## src/rtl/snn_pkg.sv

```systemverilog
// Shared widths, types and the weight clamp used by the spiking-neuron datapath.
package snn_pkg;

    localparam int WEIGHT_W = 8;
    localparam int TRACE_W  = 4;
    localparam int SUM_W    = WEIGHT_W + 2;

    typedef logic [WEIGHT_W-1:0] weight_t;
    typedef logic [TRACE_W-1:0]  trace_t;
    typedef logic signed [SUM_W-1:0] wsum_t;

    // Saturate a signed weight sum into [lo, hi]; the sum never needs wrapping.
    function automatic weight_t clamp_weight(input wsum_t sum, input weight_t lo, input weight_t hi);
        weight_t res;
        if (sum < $signed({2'b00, lo})) begin
            res = lo;
        end else if (sum > $signed({2'b00, hi})) begin
            res = hi;
        end else begin
            res = sum[WEIGHT_W-1:0];
        end
        return res;
    endfunction

endpackage

```

## src/rtl/spike_trace.sv

```systemverilog
// Spike trace counter: reloads on a spike, decays by one on each prescaler tick.
module spike_trace
    import snn_pkg::*;
#(
    parameter int TRACE_MAX = 15
) (
    input  logic   clk,
    input  logic   rst,
    input  logic   spike,
    input  logic   tick,
    output trace_t trace
);

    trace_t trace_r;

    // Trace register: a spike reload takes priority over a decay tick.
    always_ff @(posedge clk) begin
        if (rst) begin
            trace_r <= {TRACE_W{1'b0}};
        end else if (spike) begin
            trace_r <= TRACE_W'(TRACE_MAX);
        end else if (tick && (trace_r != {TRACE_W{1'b0}})) begin
            trace_r <= trace_r - TRACE_W'(1);
        end else begin
            trace_r <= trace_r;
        end
    end

    assign trace = trace_r;

endmodule

```

## src/rtl/stdp_synapse.sv

```systemverilog
// Plastic synapse: drives the neuron input current and adapts its weight by pair-based STDP.
module stdp_synapse
    import snn_pkg::*;
#(
    parameter int W_INIT    = 64,
    parameter int W_MIN     = 0,
    parameter int W_MAX     = 255,
    parameter int TRACE_MAX = 15,
    parameter int DECAY_DIV = 4,
    parameter int LTP_SHIFT = 1,
    parameter int LTD_SHIFT = 2
) (
    input  logic                clk,
    input  logic                rst,
    input  logic                pre_spike,
    input  logic                post_spike,
    input  logic                learn_en,
    output logic [WEIGHT_W-1:0] current,
    output logic [WEIGHT_W-1:0] weight,
    output logic [TRACE_W-1:0]  trace_pre,
    output logic [TRACE_W-1:0]  trace_post
);

    localparam int PRE_W = (DECAY_DIV > 1) ? $clog2(DECAY_DIV) : 1;

    logic [PRE_W-1:0] presc_r;
    logic             tick_s;
    weight_t          weight_r;
    weight_t          current_r;
    weight_t          weight_nxt_s;
    trace_t           trace_pre_s;
    trace_t           trace_post_s;
    trace_t           ltp_s;
    trace_t           ltd_s;
    wsum_t            sum_s;

    assign tick_s = (presc_r == PRE_W'(DECAY_DIV - 1));

    // Free-running decay prescaler, independent of spike activity.
    always_ff @(posedge clk) begin
        if (rst) begin
            presc_r <= {PRE_W{1'b0}};
        end else if (tick_s) begin
            presc_r <= {PRE_W{1'b0}};
        end else begin
            presc_r <= presc_r + PRE_W'(1);
        end
    end

    spike_trace #(.TRACE_MAX(TRACE_MAX)) u_trace_pre (
        .clk   (clk),
        .rst   (rst),
        .spike (pre_spike),
        .tick  (tick_s),
        .trace (trace_pre_s)
    );

    spike_trace #(.TRACE_MAX(TRACE_MAX)) u_trace_post (
        .clk   (clk),
        .rst   (rst),
        .spike (post_spike),
        .tick  (tick_s),
        .trace (trace_post_s)
    );

    // Weight update from the registered traces, so same-cycle reloads never count as a pair.
    always_comb begin
        ltp_s        = {TRACE_W{1'b0}};
        ltd_s        = {TRACE_W{1'b0}};
        weight_nxt_s = weight_r;
        if (post_spike) begin
            ltp_s = trace_pre_s >> LTP_SHIFT;
        end else begin
            ltp_s = {TRACE_W{1'b0}};
        end
        if (pre_spike) begin
            ltd_s = trace_post_s >> LTD_SHIFT;
        end else begin
            ltd_s = {TRACE_W{1'b0}};
        end
        sum_s = $signed({2'b00, weight_r})
              + $signed({{(SUM_W-TRACE_W){1'b0}}, ltp_s})
              - $signed({{(SUM_W-TRACE_W){1'b0}}, ltd_s});
        if (learn_en) begin
            weight_nxt_s = clamp_weight(sum_s, weight_t'(W_MIN), weight_t'(W_MAX));
        end else begin
            weight_nxt_s = weight_r;
        end
    end

    // Weight and current registers; current uses the weight from before this cycle's update.
    always_ff @(posedge clk) begin
        if (rst) begin
            weight_r  <= weight_t'(W_INIT);
            current_r <= {WEIGHT_W{1'b0}};
        end else begin
            weight_r  <= weight_nxt_s;
            current_r <= pre_spike ? weight_r : {WEIGHT_W{1'b0}};
        end
    end

    assign current    = current_r;
    assign weight     = weight_r;
    assign trace_pre  = trace_pre_s;
    assign trace_post = trace_post_s;

endmodule
```

## config.mk

```make
export PLATFORM = asap7
export DESIGN_NAME = stdp_synapse
export DESIGN_NICKNAME = d
export VERILOG_FILES = /design/src/rtl/snn_pkg.sv /design/src/rtl/spike_trace.sv /design/src/rtl/stdp_synapse.sv
export SDC_FILE = /design/constraint.sdc
export NUM_CORES = 1
export LEC_CHECK = 0
export ABC_AREA = 1
export BUFFER_PORTS_ARGS = -buffer_cell BUFx2_ASAP7_75t_R
export CAP_MARGIN = 10
export CORE_MARGIN = 1
export CORE_UTILIZATION = 24
export CORNER = BC
export CTS_BUF_LIST = BUFx4_ASAP7_75t_R BUFx8_ASAP7_75t_R
export DETAILED_ROUTE_END_ITERATION = 10
export REMOVE_ABC_BUFFERS = 1
export SYNTH_ARGS = -nofsm -noshare
export SYNTH_HDL_FRONTEND = slang
export SYNTH_SLANG_ARGS = --single-unit
```

## constraint.sdc

```tcl
# times in ps, capacitances in fF
create_clock -name clk -period 870 [get_ports clk]
set_input_delay 43.5 -clock clk [delete_from_list [all_inputs] [get_ports clk]]
set_output_delay 43.5 -clock clk [all_outputs]
set_load 5 [all_outputs]
```

Word level (Yosys, flattened, before mapping)
Index checks and enable logic that the tools add are counted.
{"block": "classes", "n_reduce_logical": 8, "add_sub_neg": 5, "eq_ne": 1, "mux": 8, "magnitude_cmp": 2, "bitwise_logic": 1}
{"op": "2-to-1 mux 4 bit", "n": 4}
{"op": "2-to-1 mux 8 bit", "n": 2}
{"op": "greater-than comparator 10 x 9 -> 1 bit (second input constant)", "n": 1}
{"op": "less-than comparator 10 x 1 -> 1 bit (second input constant)", "n": 1}
{"op": "subtractor 9 x 4 -> 10 bit", "n": 1}
{"op": "adder 8 x 4 -> 9 bit", "n": 1}
{"op": "nonzero test 4 bit", "n": 2}
{"op": "subtractor 4 x 1 -> 4 bit (second input constant)", "n": 2}
{"op": "nonzero test 2 bit", "n": 2}
{"op": "OR reduction 2 bit", "n": 2}
{"op": "2-to-1 mux 3 bit", "n": 1}
{"op": "adder 2 x 1 -> 2 bit (second input constant)", "n": 1}
{"op": "== test 2 bit (second input constant)", "n": 1}
{"op": "logical AND 1 bit", "n": 2}
{"op": "2-to-1 mux 2 bit", "n": 1}
{"op": "NOT 1 bit", "n": 1}
{"block": "word_totals", "out_inout_bits": 24, "regBits": 26, "inputBits": 5}

Depth between registers and ports, before layout
Gate-level depths: netlist (run 1).
{"block": "depth", "word_depth": 6, "ltp_mapped": 13, "ltp_nobuf": 13}

By module
A second synthesis (run 1) with hierarchy kept.
{"block": "unflattened", "cells_unflattened": 198, "area_unflattened_um2": 24.699}
{"module": "stdp_synapse", "cells_per_inst": 142, "area_each_um2": 17.817, "n_inst": 1, "seq_area_each_um2": 5.249}
{"module": "spike_trace", "cells_per_inst": 28, "area_each_um2": 3.441, "n_inst": 2, "seq_area_each_um2": 1.166}

Worst setup path before layout (run 1)
OpenSTA, ideal clock, no wires.
{"block": "synth_path", "path_kind": "reg2reg", "startpoint": "reg u_trace_post.trace_r[3] (netlist: u_trace_post.trace[3])", "endpoint": "reg weight_r[6] (netlist: weight[6])", "stages_incl_launch_ff": 12, "arrival_ps": 291.0, "setup_slack_ps": 563.7, "required_ps": 854.8, "period_less_slack_ps": 306.3, "n_path_buf": 1, "path_cell_list": "DFFHQNx1 -> INVx1 -> NAND2x1 -> FAx1 -> FAx1 -> INVx1 -> FAx1 -> AOI21x1 -> AOI21x1 -> BUFx12 -> OAI21x1 -> NAND2x2"}
{"block": "synth_via", "elab_chain_cells": 5}
{"element": "from (decl)", "line": "spike_trace.sv:14", "text": "trace_t trace_r;"}
{"element": "from (signal assigned)", "line": "spike_trace.sv:19", "text": "trace_r <= {TRACE_W{1'b0}};"}
{"element": "from (signal assigned)", "line": "spike_trace.sv:21", "text": "trace_r <= TRACE_W'(TRACE_MAX);"}
{"element": "from (signal assigned)", "line": "spike_trace.sv:23", "text": "trace_r <= trace_r - TRACE_W'(1);"}
{"element": "2-to-1 mux 2 bit (*)", "line": "stdp_synapse.sv:76", "text": "if (pre_spike) begin"}
{"element": "subtractor 9 x 4 -> 10 bit (*)", "line": "stdp_synapse.sv:83", "text": "- $signed({{(SUM_W-TRACE_W){1'b0}}, ltd_s});"}
{"element": "greater-than comparator 10 x 9 -> 1 bit", "line": "snn_pkg.sv:17", "text": "end else if (sum > $signed({2'b00, hi})) begin"}
{"element": "2-to-1 mux 8 bit", "line": "snn_pkg.sv:17"}
{"element": "2-to-1 mux 8 bit (*)", "line": "snn_pkg.sv:15", "text": "if (sum < $signed({2'b00, lo})) begin"}
{"element": "to (signal assigned)", "line": "stdp_synapse.sv:94", "text": "weight_r <= weight_t'(W_INIT);"}
{"element": "to (signal assigned)", "line": "stdp_synapse.sv:97", "text": "weight_r <= weight_nxt_s;"}
{"element": "to (decl)", "line": "stdp_synapse.sv:28", "text": "weight_t weight_r;"}
Every way passes the cells marked *; elsewhere a longest branch is shown, timed or not.
A chain may end at the register's enable or synchronous reset.

Final worst setup path (run 1)
{"block": "layout_path", "startpoint": "reg u_trace_post.trace_r[3] (netlist: u_trace_post.trace[3])", "endpoint": "reg weight_r[2] (netlist: weight[2])"}
The elaborated chain is that of the path after synthesis.

==> results of run 1 <==
-- critical path, stage by stage, from the launching register on --
cell and delay (ps):
DFFHQNx1 43, INVx1 17, NAND2x1 13, FAx1 63
FAx1 26, INVx1 20, FAx1 36, AOI21x1 20
AOI21x1 40, OAI21x1 19, AOI21x1 11
-- flip-flops by register name, indices dropped and copies added, names as in the netlist --
register,cells
weight,8
u_trace_pre.trace,4
current,8
presc_r,2
u_trace_post.trace,4
-- final cells by class --
| type | instances | area, um^2 | area share (%) |
|---|---|---|---|
| clock buffers | 4 | 0.481 | 1.81 |
| multi-input cells | 113 | 12.5 | 46.9 |
| flip-flops and latches | 26 | 7.58 | 28.6 |
| inverters | 39 | 1.94 | 7.31 |
| repair buffers | 28 | 2.04 | 7.69 |
| well taps | 70 | 2.04 | 7.69 |
-- per-layer routing --
layer  track usage [%]  vias to the layer above  part of all wire [%]
M3                7.84                       56                    50
M2                7.34                      759                    39
M5                1.48                        0                   4.5
M1                   -                      622                     -
M7                   0                        -                     0
M4               0.935                       19                   6.3
M6                   0                        0                     0
-- cells in the final DEF (no fill, tap or decap) --
| cell type | n |
|---|---|
| NOR2x2 | 2 |
| NAND2x2 | 2 |
| OR5x1 | 1 |
| INVx8 | 1 |
| INVx1 | 34 |
| INVx6 | 1 |
| OA211x2 | 1 |
| NAND3x1 | 1 |
| DFFHQNx1 | 26 |
| INVx2 | 2 |
| INVx3 | 1 |
| NAND2x1 | 17 |
| NOR2x1 | 12 |
| OA21x2 | 6 |
| BUFx8 | 1 |
| AOI21x1 | 16 |
| BUFx4 | 3 |
| AO21x2 | 1 |
| AO21x1 | 7 |
| OAI21x1 | 13 |
| XNOR2x2 | 2 |
| NOR3x1 | 1 |
| AO22x1 | 2 |
| FAx1 | 3 |
| XOR2x2 | 8 |
| AND3x1 | 14 |
| AND2x2 | 3 |
| BUFx2 | 28 |
| OR4x1 | 1 |
-- kinds of logic after synthesis --
family | Yosys count | share of synthesized area, %
AOI/OAI and AO/OA | 46 | 22.2
xor gates and xnor gates | 10 | 7.01
adders and majority gates | 3 | 2.68
buffers and inverters | 46 | 12.5
DFF | 26 | 33.1
and+or+nand+nor | 54 | 22.5
-- through the flow --
| step | instances | util [%] | instance area [um^2] | total power [W] |
|---|---|---|---|---|
| 2_1_floorplan | 178 | - | 22.0 | 0.000180 |
| 3_3_place_gp | 276 | 28.4 | 26.1 | 0.000197 |
| 3_5_place_dp | 276 | 28.4 | 26.1 | 0.000197 |
| 4_1_cts | 280 | 28.9 | 26.5 | 0.000224 |
| 5_1_grt | 280 | 28.9 | 26.5 | 0.000230 |
| 6_report | 280 | 28.9 | 26.5 | 0.000222 |
-- how the worst max path moves through the flow --
stage / from / endpoint / slack (ps) / depth (start not counted)
after global routing: u_trace_post.trace[3]$_SDFFE_PP0P_ / weight[5]$_SDFFE_PP0P_ / 532 / 10
final: u_trace_post.trace[3]$_SDFFE_PP0P_ / weight[2]$_SDFFE_PP0P_ / 551 / 10
after global placement: post_spike / weight[6]$_SDFFE_PP1P_ / 532 / 11
after floorplan: u_trace_post.trace[3]$_SDFFE_PP0P_ / weight[6]$_SDFFE_PP1P_ / 551 / 10
after CTS: u_trace_post.trace[3]$_SDFFE_PP0P_ / weight[5]$_SDFFE_PP0P_ / 548 / 10
after detailed placement: post_spike / weight[6]$_SDFFE_PP1P_ / 526 / 11
-- power by group --
group          internal (W)  total (W)  switching [W]
clock network     0.0000135  0.0000272      0.0000137
logic             0.0000551   0.000127      0.0000720
registers         0.0000574  0.0000675      0.0000101
==> impl_metrics.csv, run 1 <==
group,metric,value,unit
timing,max_freq,3.13,GHz
place,port_buffers,28,
grt,grt_usage,3.63,%
critical_path,r2r-end,"weight[2]$_SDFFE_PP0P_",
worst_hold_path,holdCritPathClass,"input port to flip-flop",
logic_synthesis,async_reset_ff_share,0,%
timing,final.setup.tns,0,ps
power_and_ir_drop,cellPowerDensity,8360,nW/um^2
route,m3_length,201,um
timing,final-hold-violation-count,0,
route,vias,1456,
logic_synthesis,netlist_area,22.9,um^2
cells_and_area,nets,219,
logic_synthesis,synth_cell_types,30,
critical_path,required,901,ps
route,vias_per_cell,5.20,
clocking,hold_buffers,0,
critical_path,crit_arrival,350,ps
clocking,post_cts_resized,0,
floorplanning,start_util,24.9,%
logic_synthesis,syn_area_per_cell,0.124,um^2
clocking,cts_max_path_buffers,2,
outcome,status,"complete, no violations",
critical_path,cp_max_fo,8,
timing,period_needed,319,ps
logic_synthesis,synth.area.top_cells,"DFFHQNx1 33%, AOI21x1 8.2%, OAI21x1 6.6%",
route,drc,0,
power_and_ir_drop,power.leakage,15.2,nW
worst_hold_path,min_to,"weight[6]$_SDFFE_PP1P_",
route,drtIter0Drc,16,
logic_synthesis,synth_area_leader_cell,"DFFHQNx1",
logic_synthesis,ys_seq_area_share,33.1,%
timing,maxSlewViolCount,0,
cells_and_area,fillers,436,
place,post-dp-hpwl,325,um
clocking,cts.sinks,26,
clocking,root_buffer,"BUFx4",
logic_synthesis,synth_top_area_share,33.1,%
timing,worstMarginPinSlew,79.6,ps
floorplanning,die_x,11.8,um
grt,overflow,0,
route,m4_length,25,um
route,totalWireLength,399,um
clocking,path_clk_slew,20,ps
power_and_ir_drop,peakVddDrop,1550,uV
route,firstDrtPassIters,3,
critical_path,reg2regPathDepth,10,
logic_synthesis,synth_ff_type,"DFFHQNx1",
critical_path,r2r_slack,551,ps
grt,grt_pass1_vias,1481,
floorplanning,row_count,35,
timing,rsz0062_at_grt,"no",
cells_and_area,syn_to_final_growth,15.9,%
critical_path,cp-end-kind,"flip-flop",
timing,fin_skew,1.99,ps
worst_hold_path,min-delay-start,"learn_en",
logic_synthesis,yosys_warnings,1,
timing,setup_viol,0,
timing,post-route-period-util,36.7,%
route,routedWlPerCell,1.43,um
logic_synthesis,synth_seq_cells,26,
place,dp_slack,526,ps
critical_path,cp-start-kind,"flip-flop",
run,maxCapViolations,0,
timing,finalWorstSetupSlack,551,ps
timing,hold_ws,24.1,ps
grt,grt_pass1_wl,657,um
clocking,clk_latency,40,ps
clocking,cts_setup_buffers,0,
place,gp_congestion,0.524,
floorplanning,coreArea,91.9,um^2
timing,relSlewSlack,75.1,%
floorplanning,die_h,11.8,um
clocking,h-tree-depth,1,
clocking,cts_tree,"done",
worst_hold_path,whs_path_depth,3,
cells_and_area,drive_gt1_share,29.5,%
logic_synthesis,ys_top_cells_by_count,"34 x INVx1, 26 x DFFHQNx1, 17 x NAND2x1",
critical_path,r2r-start,"u_trace_post.trace[3]$_SDFFE_PP0P_",
grt,grt_max_degree,16,
logic_synthesis,syn_inst,185,
floorplanning,ios,29,
route,ant_nets,0,
clocking,cts_buffers,3,
logic_synthesis,synth.most_common_cell,"INVx1",
cells_and_area,num_antenna_cells,0,
critical_path,crit_type,"flip-flop to flip-flop",
route,drt-m2-wl,154,um
floorplanning,die-area,138,um^2
Note: power is estimated with default switching activity, not from simulation.
==> inputs of run 2 (changes only) <==
- clock period: 870 -> 256 ps (I/O delays scaled with it)
==> run 2 against run 1 <==
  * The flow now finishes with violations (setup timing)
  * Setup slack worse by 560 ps
  * Combinational power rose to 3.8 times the previous value
  * Sequential power rose to 3.4 times the previous value
  * Power rose to 3.6 times the previous value
  * Clock-buffer cell count did not move
  * Worst hold slack got worse by 22 ps
  * Critical path type unchanged
==> impl_metrics.csv, run 2 (synthesis results as in run 1) <==
group,metric,value,unit
power_and_ir_drop,cellPowerDensity,27400,nW/um^2
timing,hold_ws,2.45,ps
critical_path,path_cells,"INVx1 > NAND2x1 > FAx1 > FAx1 > INVx1 > FAx1 > BUFx3 > AOI21x1 > AOI21x1 > BUFx3 > OAI21x1 > AOI21x1",
clocking,cts.sinks,26,
critical_path,cp-end-kind,"flip-flop",
timing,maxSlewViolCount,0,
critical_path,reg2regPathDepth,12,
power_and_ir_drop,power.leakage,17.7,nW
floorplanning,start_util,24.9,%
timing,post-route-period-util,105,%
route,ant_nets,0,
critical_path,cp_max_fo,3,
critical_path,r2r-end,"weight[4]$_SDFFE_PP0P_",
critical_path,path_delay_family,"adder cells",
cells_and_area,mostFrequentLayoutCells,"34 x INVx1, 31 x BUFx2, 26 x DFFHQNx1, 26 x BUFx3",
route,firstDrtPassIters,3,
place,gp_congestion,0.537,
floorplanning,die_x,11.8,um
timing,fin_skew,2.24,ps
critical_path,crit_type,"flip-flop to flip-flop",
power_and_ir_drop,internal_power,0.000465,W
critical_path,slowest_delay,43,ps
floorplanning,coreArea,91.9,um^2
floorplanning,die-area,138,um^2
timing,rsz0062_at_grt,"yes",
timing,worstMarginPinSlew,79.1,ps
grt,grt_pass1_wl,719,um
critical_path,r2r-start,"u_trace_post.trace[3]$_SDFFE_PP0P_",
clocking,cts_max_path_buffers,2,
grt,overflow,0,
route,drc,0,
route,totalWireLength,427,um
timing,finalWorstSetupSlack,-12.4,ps
cells_and_area,nets,250,
worst_hold_path,holdCritPathClass,"input port to flip-flop",
power_and_ir_drop,total_power,0.000805,W
critical_path,critical_path_buf_inv_count,4,
worst_hold_path,min_to,"weight[6]$_SDFFE_PP1P_",
grt,grt_max_degree,15,
worst_hold_path,min-delay-start,"learn_en",
timing,setup_viol,8,
critical_path,crit_arrival,299,ps
critical_path,required,286,ps
route,vias,1609,
clocking,root_buffer,"BUFx4",
cells_and_area,final_area,29.4,um^2
timing,max_freq,3.73,GHz
timing,period_needed,268,ps
cells_and_area,fillers,444,
cells_and_area,num_antenna_cells,0,
critical_path,r2r_slack,-12,ps
clocking,path_clk_slew,22,ps
cells_and_area,syn_to_final_growth,28.4,%
floorplanning,row_count,35,
route,routedWlPerCell,1.37,um
cells_and_area,layout_commonest_cell,"INVx1",
power_and_ir_drop,seqPwrFrac,28.4,%
route,drtIter0Drc,19,
power_and_ir_drop,comb_power_share,59.6,%
place,dp_slack,-30.5,ps
place,post-dp-hpwl,339,um
place,placed_area,27.9,um^2
clocking,cts_buffers,3,
outcome,status,"complete, but fails checks",
clocking,h-tree-depth,1,
grt,grt_pass1_vias,1610,
floorplanning,ios,29,
timing,final-hold-violation-count,0,
outcome,violations,"setup timing",
timing,relSlewSlack,75.3,%
worst_hold_path,whs_path_depth,4,
critical_path,cp-start-kind,"flip-flop",
place,port_buffers,28,
power_and_ir_drop,switching_power,0.000340,W
critical_path,slowest_stage,"FAx1",
cells_and_area,drive_gt1_share,39.4,%
clocking,clk_latency,42,ps
power_and_ir_drop,switching_share,42.3,%
power_and_ir_drop,peakVddDrop,6080,uV
grt,grt_usage,3.96,%
route,vias_per_cell,5.17,
run,maxCapViolations,0,
power_and_ir_drop,pwr-share-clk,12.0,%
clocking,cts_tree,"done",
floorplanning,die_h,11.8,um
timing,final.setup.tns,-70.0,ps
==> run 2: through the flow <==
stage,instances,utilization [%]
5_1_grt,311,32.0
3_3_place_gp,297,30.4
2_1_floorplan,178,-
3_5_place_dp,297,30.4
4_1_cts,308,31.6
6_report,311,32.0
==> run 2: worst max-delay path by stage <==
| stage | from | cells after the start | end |
|---|---|---|---|
| after CTS | u_trace_post.trace[3]$_SDFFE_PP0P_ | 12 | weight[7]$_SDFFE_PP0P_ |
| after global placement | u_trace_post.trace[3]$_SDFFE_PP0P_ | 12 | weight[7]$_SDFFE_PP0P_ |
| after floorplan | u_trace_post.trace[3]$_SDFFE_PP0P_ | 10 | weight[6]$_SDFFE_PP1P_ |
| after detailed placement | u_trace_post.trace[3]$_SDFFE_PP0P_ | 12 | weight[7]$_SDFFE_PP0P_ |
| after global routing | u_trace_post.trace[3]$_SDFFE_PP0P_ | 12 | weight[4]$_SDFFE_PP0P_ |
| final | u_trace_post.trace[3]$_SDFFE_PP0P_ | 12 | weight[4]$_SDFFE_PP0P_ |
==> run 2: power groups by stage <==
stage | sequential (W) | combinational [W] | clock, W
finish | 0.000229 | 0.000480 | 0.0000970
global route | 0.000231 | 0.000501 | 0.000101
CTS | 0.000229 | 0.000474 | 0.0000971
detailed placement | 0.000235 | 0.000466 | 0
global placement | 0.000235 | 0.000465 | 0
floorplan | 0.000232 | 0.000378 | 0
==> run 2: tightest hold or removal path, delay by kind of cell <==
kind | cells | cell delay, ps
buffers and inverters | 2 | 22
AO/OA/AOI/OAI | 1 | 17
AND/OR/NAND/NOR | 1 | 5
==> run 2: layer usage <==
metal  routed length [um]  track usage [%]  vias to the layer above  share of wire (%)
M5                     19             1.57                        0                4.4
M4                     25            0.965                       22                5.9
M7                      0                0                        -                  0
M6                      0                0                        0                  0
M1                      -                -                      685                  -
M2                    169             8.50                      845                 40
M3                    213             8.18                       57                 50
==> run 2: cell type report <==
type                       count  area [um^2]  area share [%]
multi-input combinational    113         12.5            42.6
sequential                    26         7.58            25.8
timing repair buffer          59         4.83            16.4
tap                           70         2.04            6.94
inverter                      39         1.94            6.60
clock buffer                   4        0.481            1.64
==> run 2: repair_timing <==
item | 4_1_cts | 5_1_grt
pin swaps | 11 | 8
hold buffers | 3 | 0
resized for setup | 1 | 2
setup buffers | 4 | 4
setup endpoints to repair | 8 | 8
endpoints found under the hold margin | 11 | 0
==> inputs of run 3 (changes only) <==
- CTS_BUF_LIST: BUFx4_ASAP7_75t_R BUFx8_ASAP7_75t_R -> BUFx4_ASAP7_75t_R
==> run 3 against run 2 <==
  * The flow still finishes with violations (setup timing)
  * Sequential power about the same
  * Clock power down 17%
  * Sequential share of layout area up 0.17 points
  * First-iteration DRC count down 32%
  * Clock-buffer cell count down 1
  * Flip-flop and latch count unchanged
  * Clock skew down 0.39 ps
  * Combinational power down 0.8%
==> impl_metrics.csv, run 3 (synthesis results as in run 1) <==
group,metric,value,unit
worst_hold_path,whs_path_depth,4,
route,routedWlPerCell,1.36,um
power_and_ir_drop,power.leakage,17.5,nW
run,maxCapViolations,0,
cells_and_area,drive_gt1_share,38.6,%
clocking,h-tree-depth,1,
critical_path,crit_arrival,295,ps
critical_path,crit_type,"flip-flop to flip-flop",
clocking,clk_latency,41,ps
place,numPlacedInstances,297,
critical_path,slowest_stage,"FAx1",
timing,finalWorstSetupSlack,-8.85,ps
timing,relSlewSlack,75.7,%
timing,post-route-period-util,103,%
critical_path,path_delay_family,"adder cells",
route,vias,1608,
power_and_ir_drop,peakVddDrop,6020,uV
floorplanning,die_x,11.8,um
critical_path,r2r-start,"u_trace_post.trace[3]$_SDFFE_PP0P_",
place,gp_congestion,0.537,
route,firstDrtPassIters,3,
route,drtIter0Drc,13,
critical_path,r2r-end,"weight[4]$_SDFFE_PP0P_",
critical_path,reg2regPathDepth,12,
critical_path,r2r_slack,-9,ps
grt,overflow,0,
floorplanning,coreArea,91.9,um^2
timing,max_freq,3.78,GHz
critical_path,path_cells,"INVx1 > NAND2x1 > FAx1 > FAx1 > INVx1 > FAx1 > BUFx3 > AOI21x1 > AOI21x1 > BUFx3 > OAI21x1 > AOI21x1",
worst_hold_path,min_to,"weight[6]$_SDFFE_PP1P_",
timing,maxSlewViolCount,0,
clocking,cts_tree,"done",
clocking,cts.sinks,26,
cells_and_area,nets,250,
grt,grt_max_degree,15,
clocking,path_clk_slew,21,ps
clocking,root_buffer,"BUFx4",
route,ant_nets,0,
floorplanning,die-area,138,um^2
worst_hold_path,holdCritPathClass,"input port to flip-flop",
grt,grt_pass1_wl,716,um
cells_and_area,instances_no_fill,311,
cells_and_area,num_antenna_cells,0,
critical_path,cp-start-kind,"flip-flop",
floorplanning,row_count,35,
critical_path,critical_path_buf_inv_count,4,
clocking,cts_buffers,3,
critical_path,cp-end-kind,"flip-flop",
cells_and_area,mostFrequentLayoutCells,"34 x INVx1, 31 x BUFx2, 26 x DFFHQNx1, 26 x BUFx3, 17 x NAND2x1",
timing,worstMarginPinSlew,77.9,ps
route,drc,0,
worst_hold_path,min-delay-start,"learn_en",
timing,final-hold-violation-count,0,
route,vias_per_cell,5.17,
outcome,violations,"setup timing",
timing,rsz0062_at_grt,"yes",
timing,fin_skew,1.85,ps
clocking,cts_max_path_buffers,2,
timing,setup_viol,8,
power_and_ir_drop,cellPowerDensity,26900,nW/um^2
cells_and_area,syn_to_final_growth,27.6,%
route,totalWireLength,424,um
place,port_buffers,28,
floorplanning,start_util,24.9,%
critical_path,slowest_delay,43,ps
cells_and_area,fin_util,31.8,%
critical_path,required,286,ps
grt,grt_pass1_vias,1614,
floorplanning,die_h,11.8,um
timing,period_needed,265,ps
cells_and_area,layout_commonest_cell,"INVx1",
outcome,status,"complete, but fails checks",
critical_path,cp_max_fo,3,
floorplanning,ios,29,
grt,grt_usage,3.97,%
place,post-dp-hpwl,339,um
==> run 3: changes by cell type in the layout (fill, tap and decap cells not counted), sizes merged <==
cell and delta:
BUF -1, INV +1
==> run 3: worst reg2reg max path, delay by kind of cell, from the launching register on <==
family | cells | stage delay (ps)
DFF | 1 | 42
buffers and inverters | 4 | 66
and+or+nand+nor | 1 | 14
AOI/OAI and AO/OA | 4 | 44
adders and majority gates | 3 | 88
==> run 3: worst max path at each step <==
stage                                             from                endpoint  slack, ps  depth (start not counted)
global route        u_trace_post.trace[3]$_SDFFE_PP0P_  weight[4]$_SDFFE_PP0P_        -21                         12
finish              u_trace_post.trace[3]$_SDFFE_PP0P_  weight[4]$_SDFFE_PP0P_         -9                         12
detailed placement  u_trace_post.trace[3]$_SDFFE_PP0P_  weight[7]$_SDFFE_PP0P_        -30                         12
CTS                 u_trace_post.trace[3]$_SDFFE_PP0P_  weight[7]$_SDFFE_PP0P_        -17                         12
global placement    u_trace_post.trace[3]$_SDFFE_PP0P_  weight[7]$_SDFFE_PP0P_        -26                         12
floorplan           u_trace_post.trace[3]$_SDFFE_PP0P_  weight[6]$_SDFFE_PP1P_        -63                         10
==> run 3: where the power goes <==
group | switching (W) | internal (W) | leakage [nW] | total (W)
Combinational | 0.000253 | 0.000222 | 13.1 | 0.000476
Sequential | 0.0000337 | 0.000195 | 4.16 | 0.000229
Clock | 0.0000505 | 0.0000298 | 0.261 | 0.0000803
==> run 3: per-layer routing <==
layer | GRT usage [%] | wire [um]
M6 | 0 | 0
M2 | 8.37 | 165
M5 | 1.75 | 20
M3 | 8.20 | 212
M4 | 0.965 | 26
M7 | 0 | 0
==> run 3: stage by stage <==
stage	hold WS (ps)	total power, W	cell area (um^2)	setup TNS (ps)	setup WS [ps]
detailed placement	37.3	0.000701	27.9	-191	-30.5
CTS	2.28	0.000785	28.9	-39.8	-17.4
floorplan	7.53	0.000610	22.0	-469	-63.0
finish	2.63	0.000784	29.2	-51.5	-8.85
global placement	37.1	0.000700	27.9	-159	-25.7
global route	3.09	0.000813	29.2	-146	-20.9
==> run 3: cell type report <==
| type | instances | area, um^2 |
|---|---|---|
| clock buffers | 3 | 0.306 |
| clock inverters | 1 | 0.0583 |
| fillers | 444 | 62.7 |
| inverters | 39 | 1.94 |
| multi-input cells | 113 | 12.5 |
| flip-flops and latches | 26 | 7.58 |
| well taps | 70 | 2.04 |
| repair buffers | 59 | 4.83 |
==> run 3: timing repair <==
| action | in CTS | in global routing |
|---|---|---|
| hold endpoints to repair | 11 | 0 |
| hold buffers | 3 | 0 |
| gates resized for setup | 1 | 0 |
| setup endpoints to repair | 8 | 8 |
| pin swaps | 11 | 8 |
| setup buffers | 4 | 4 |
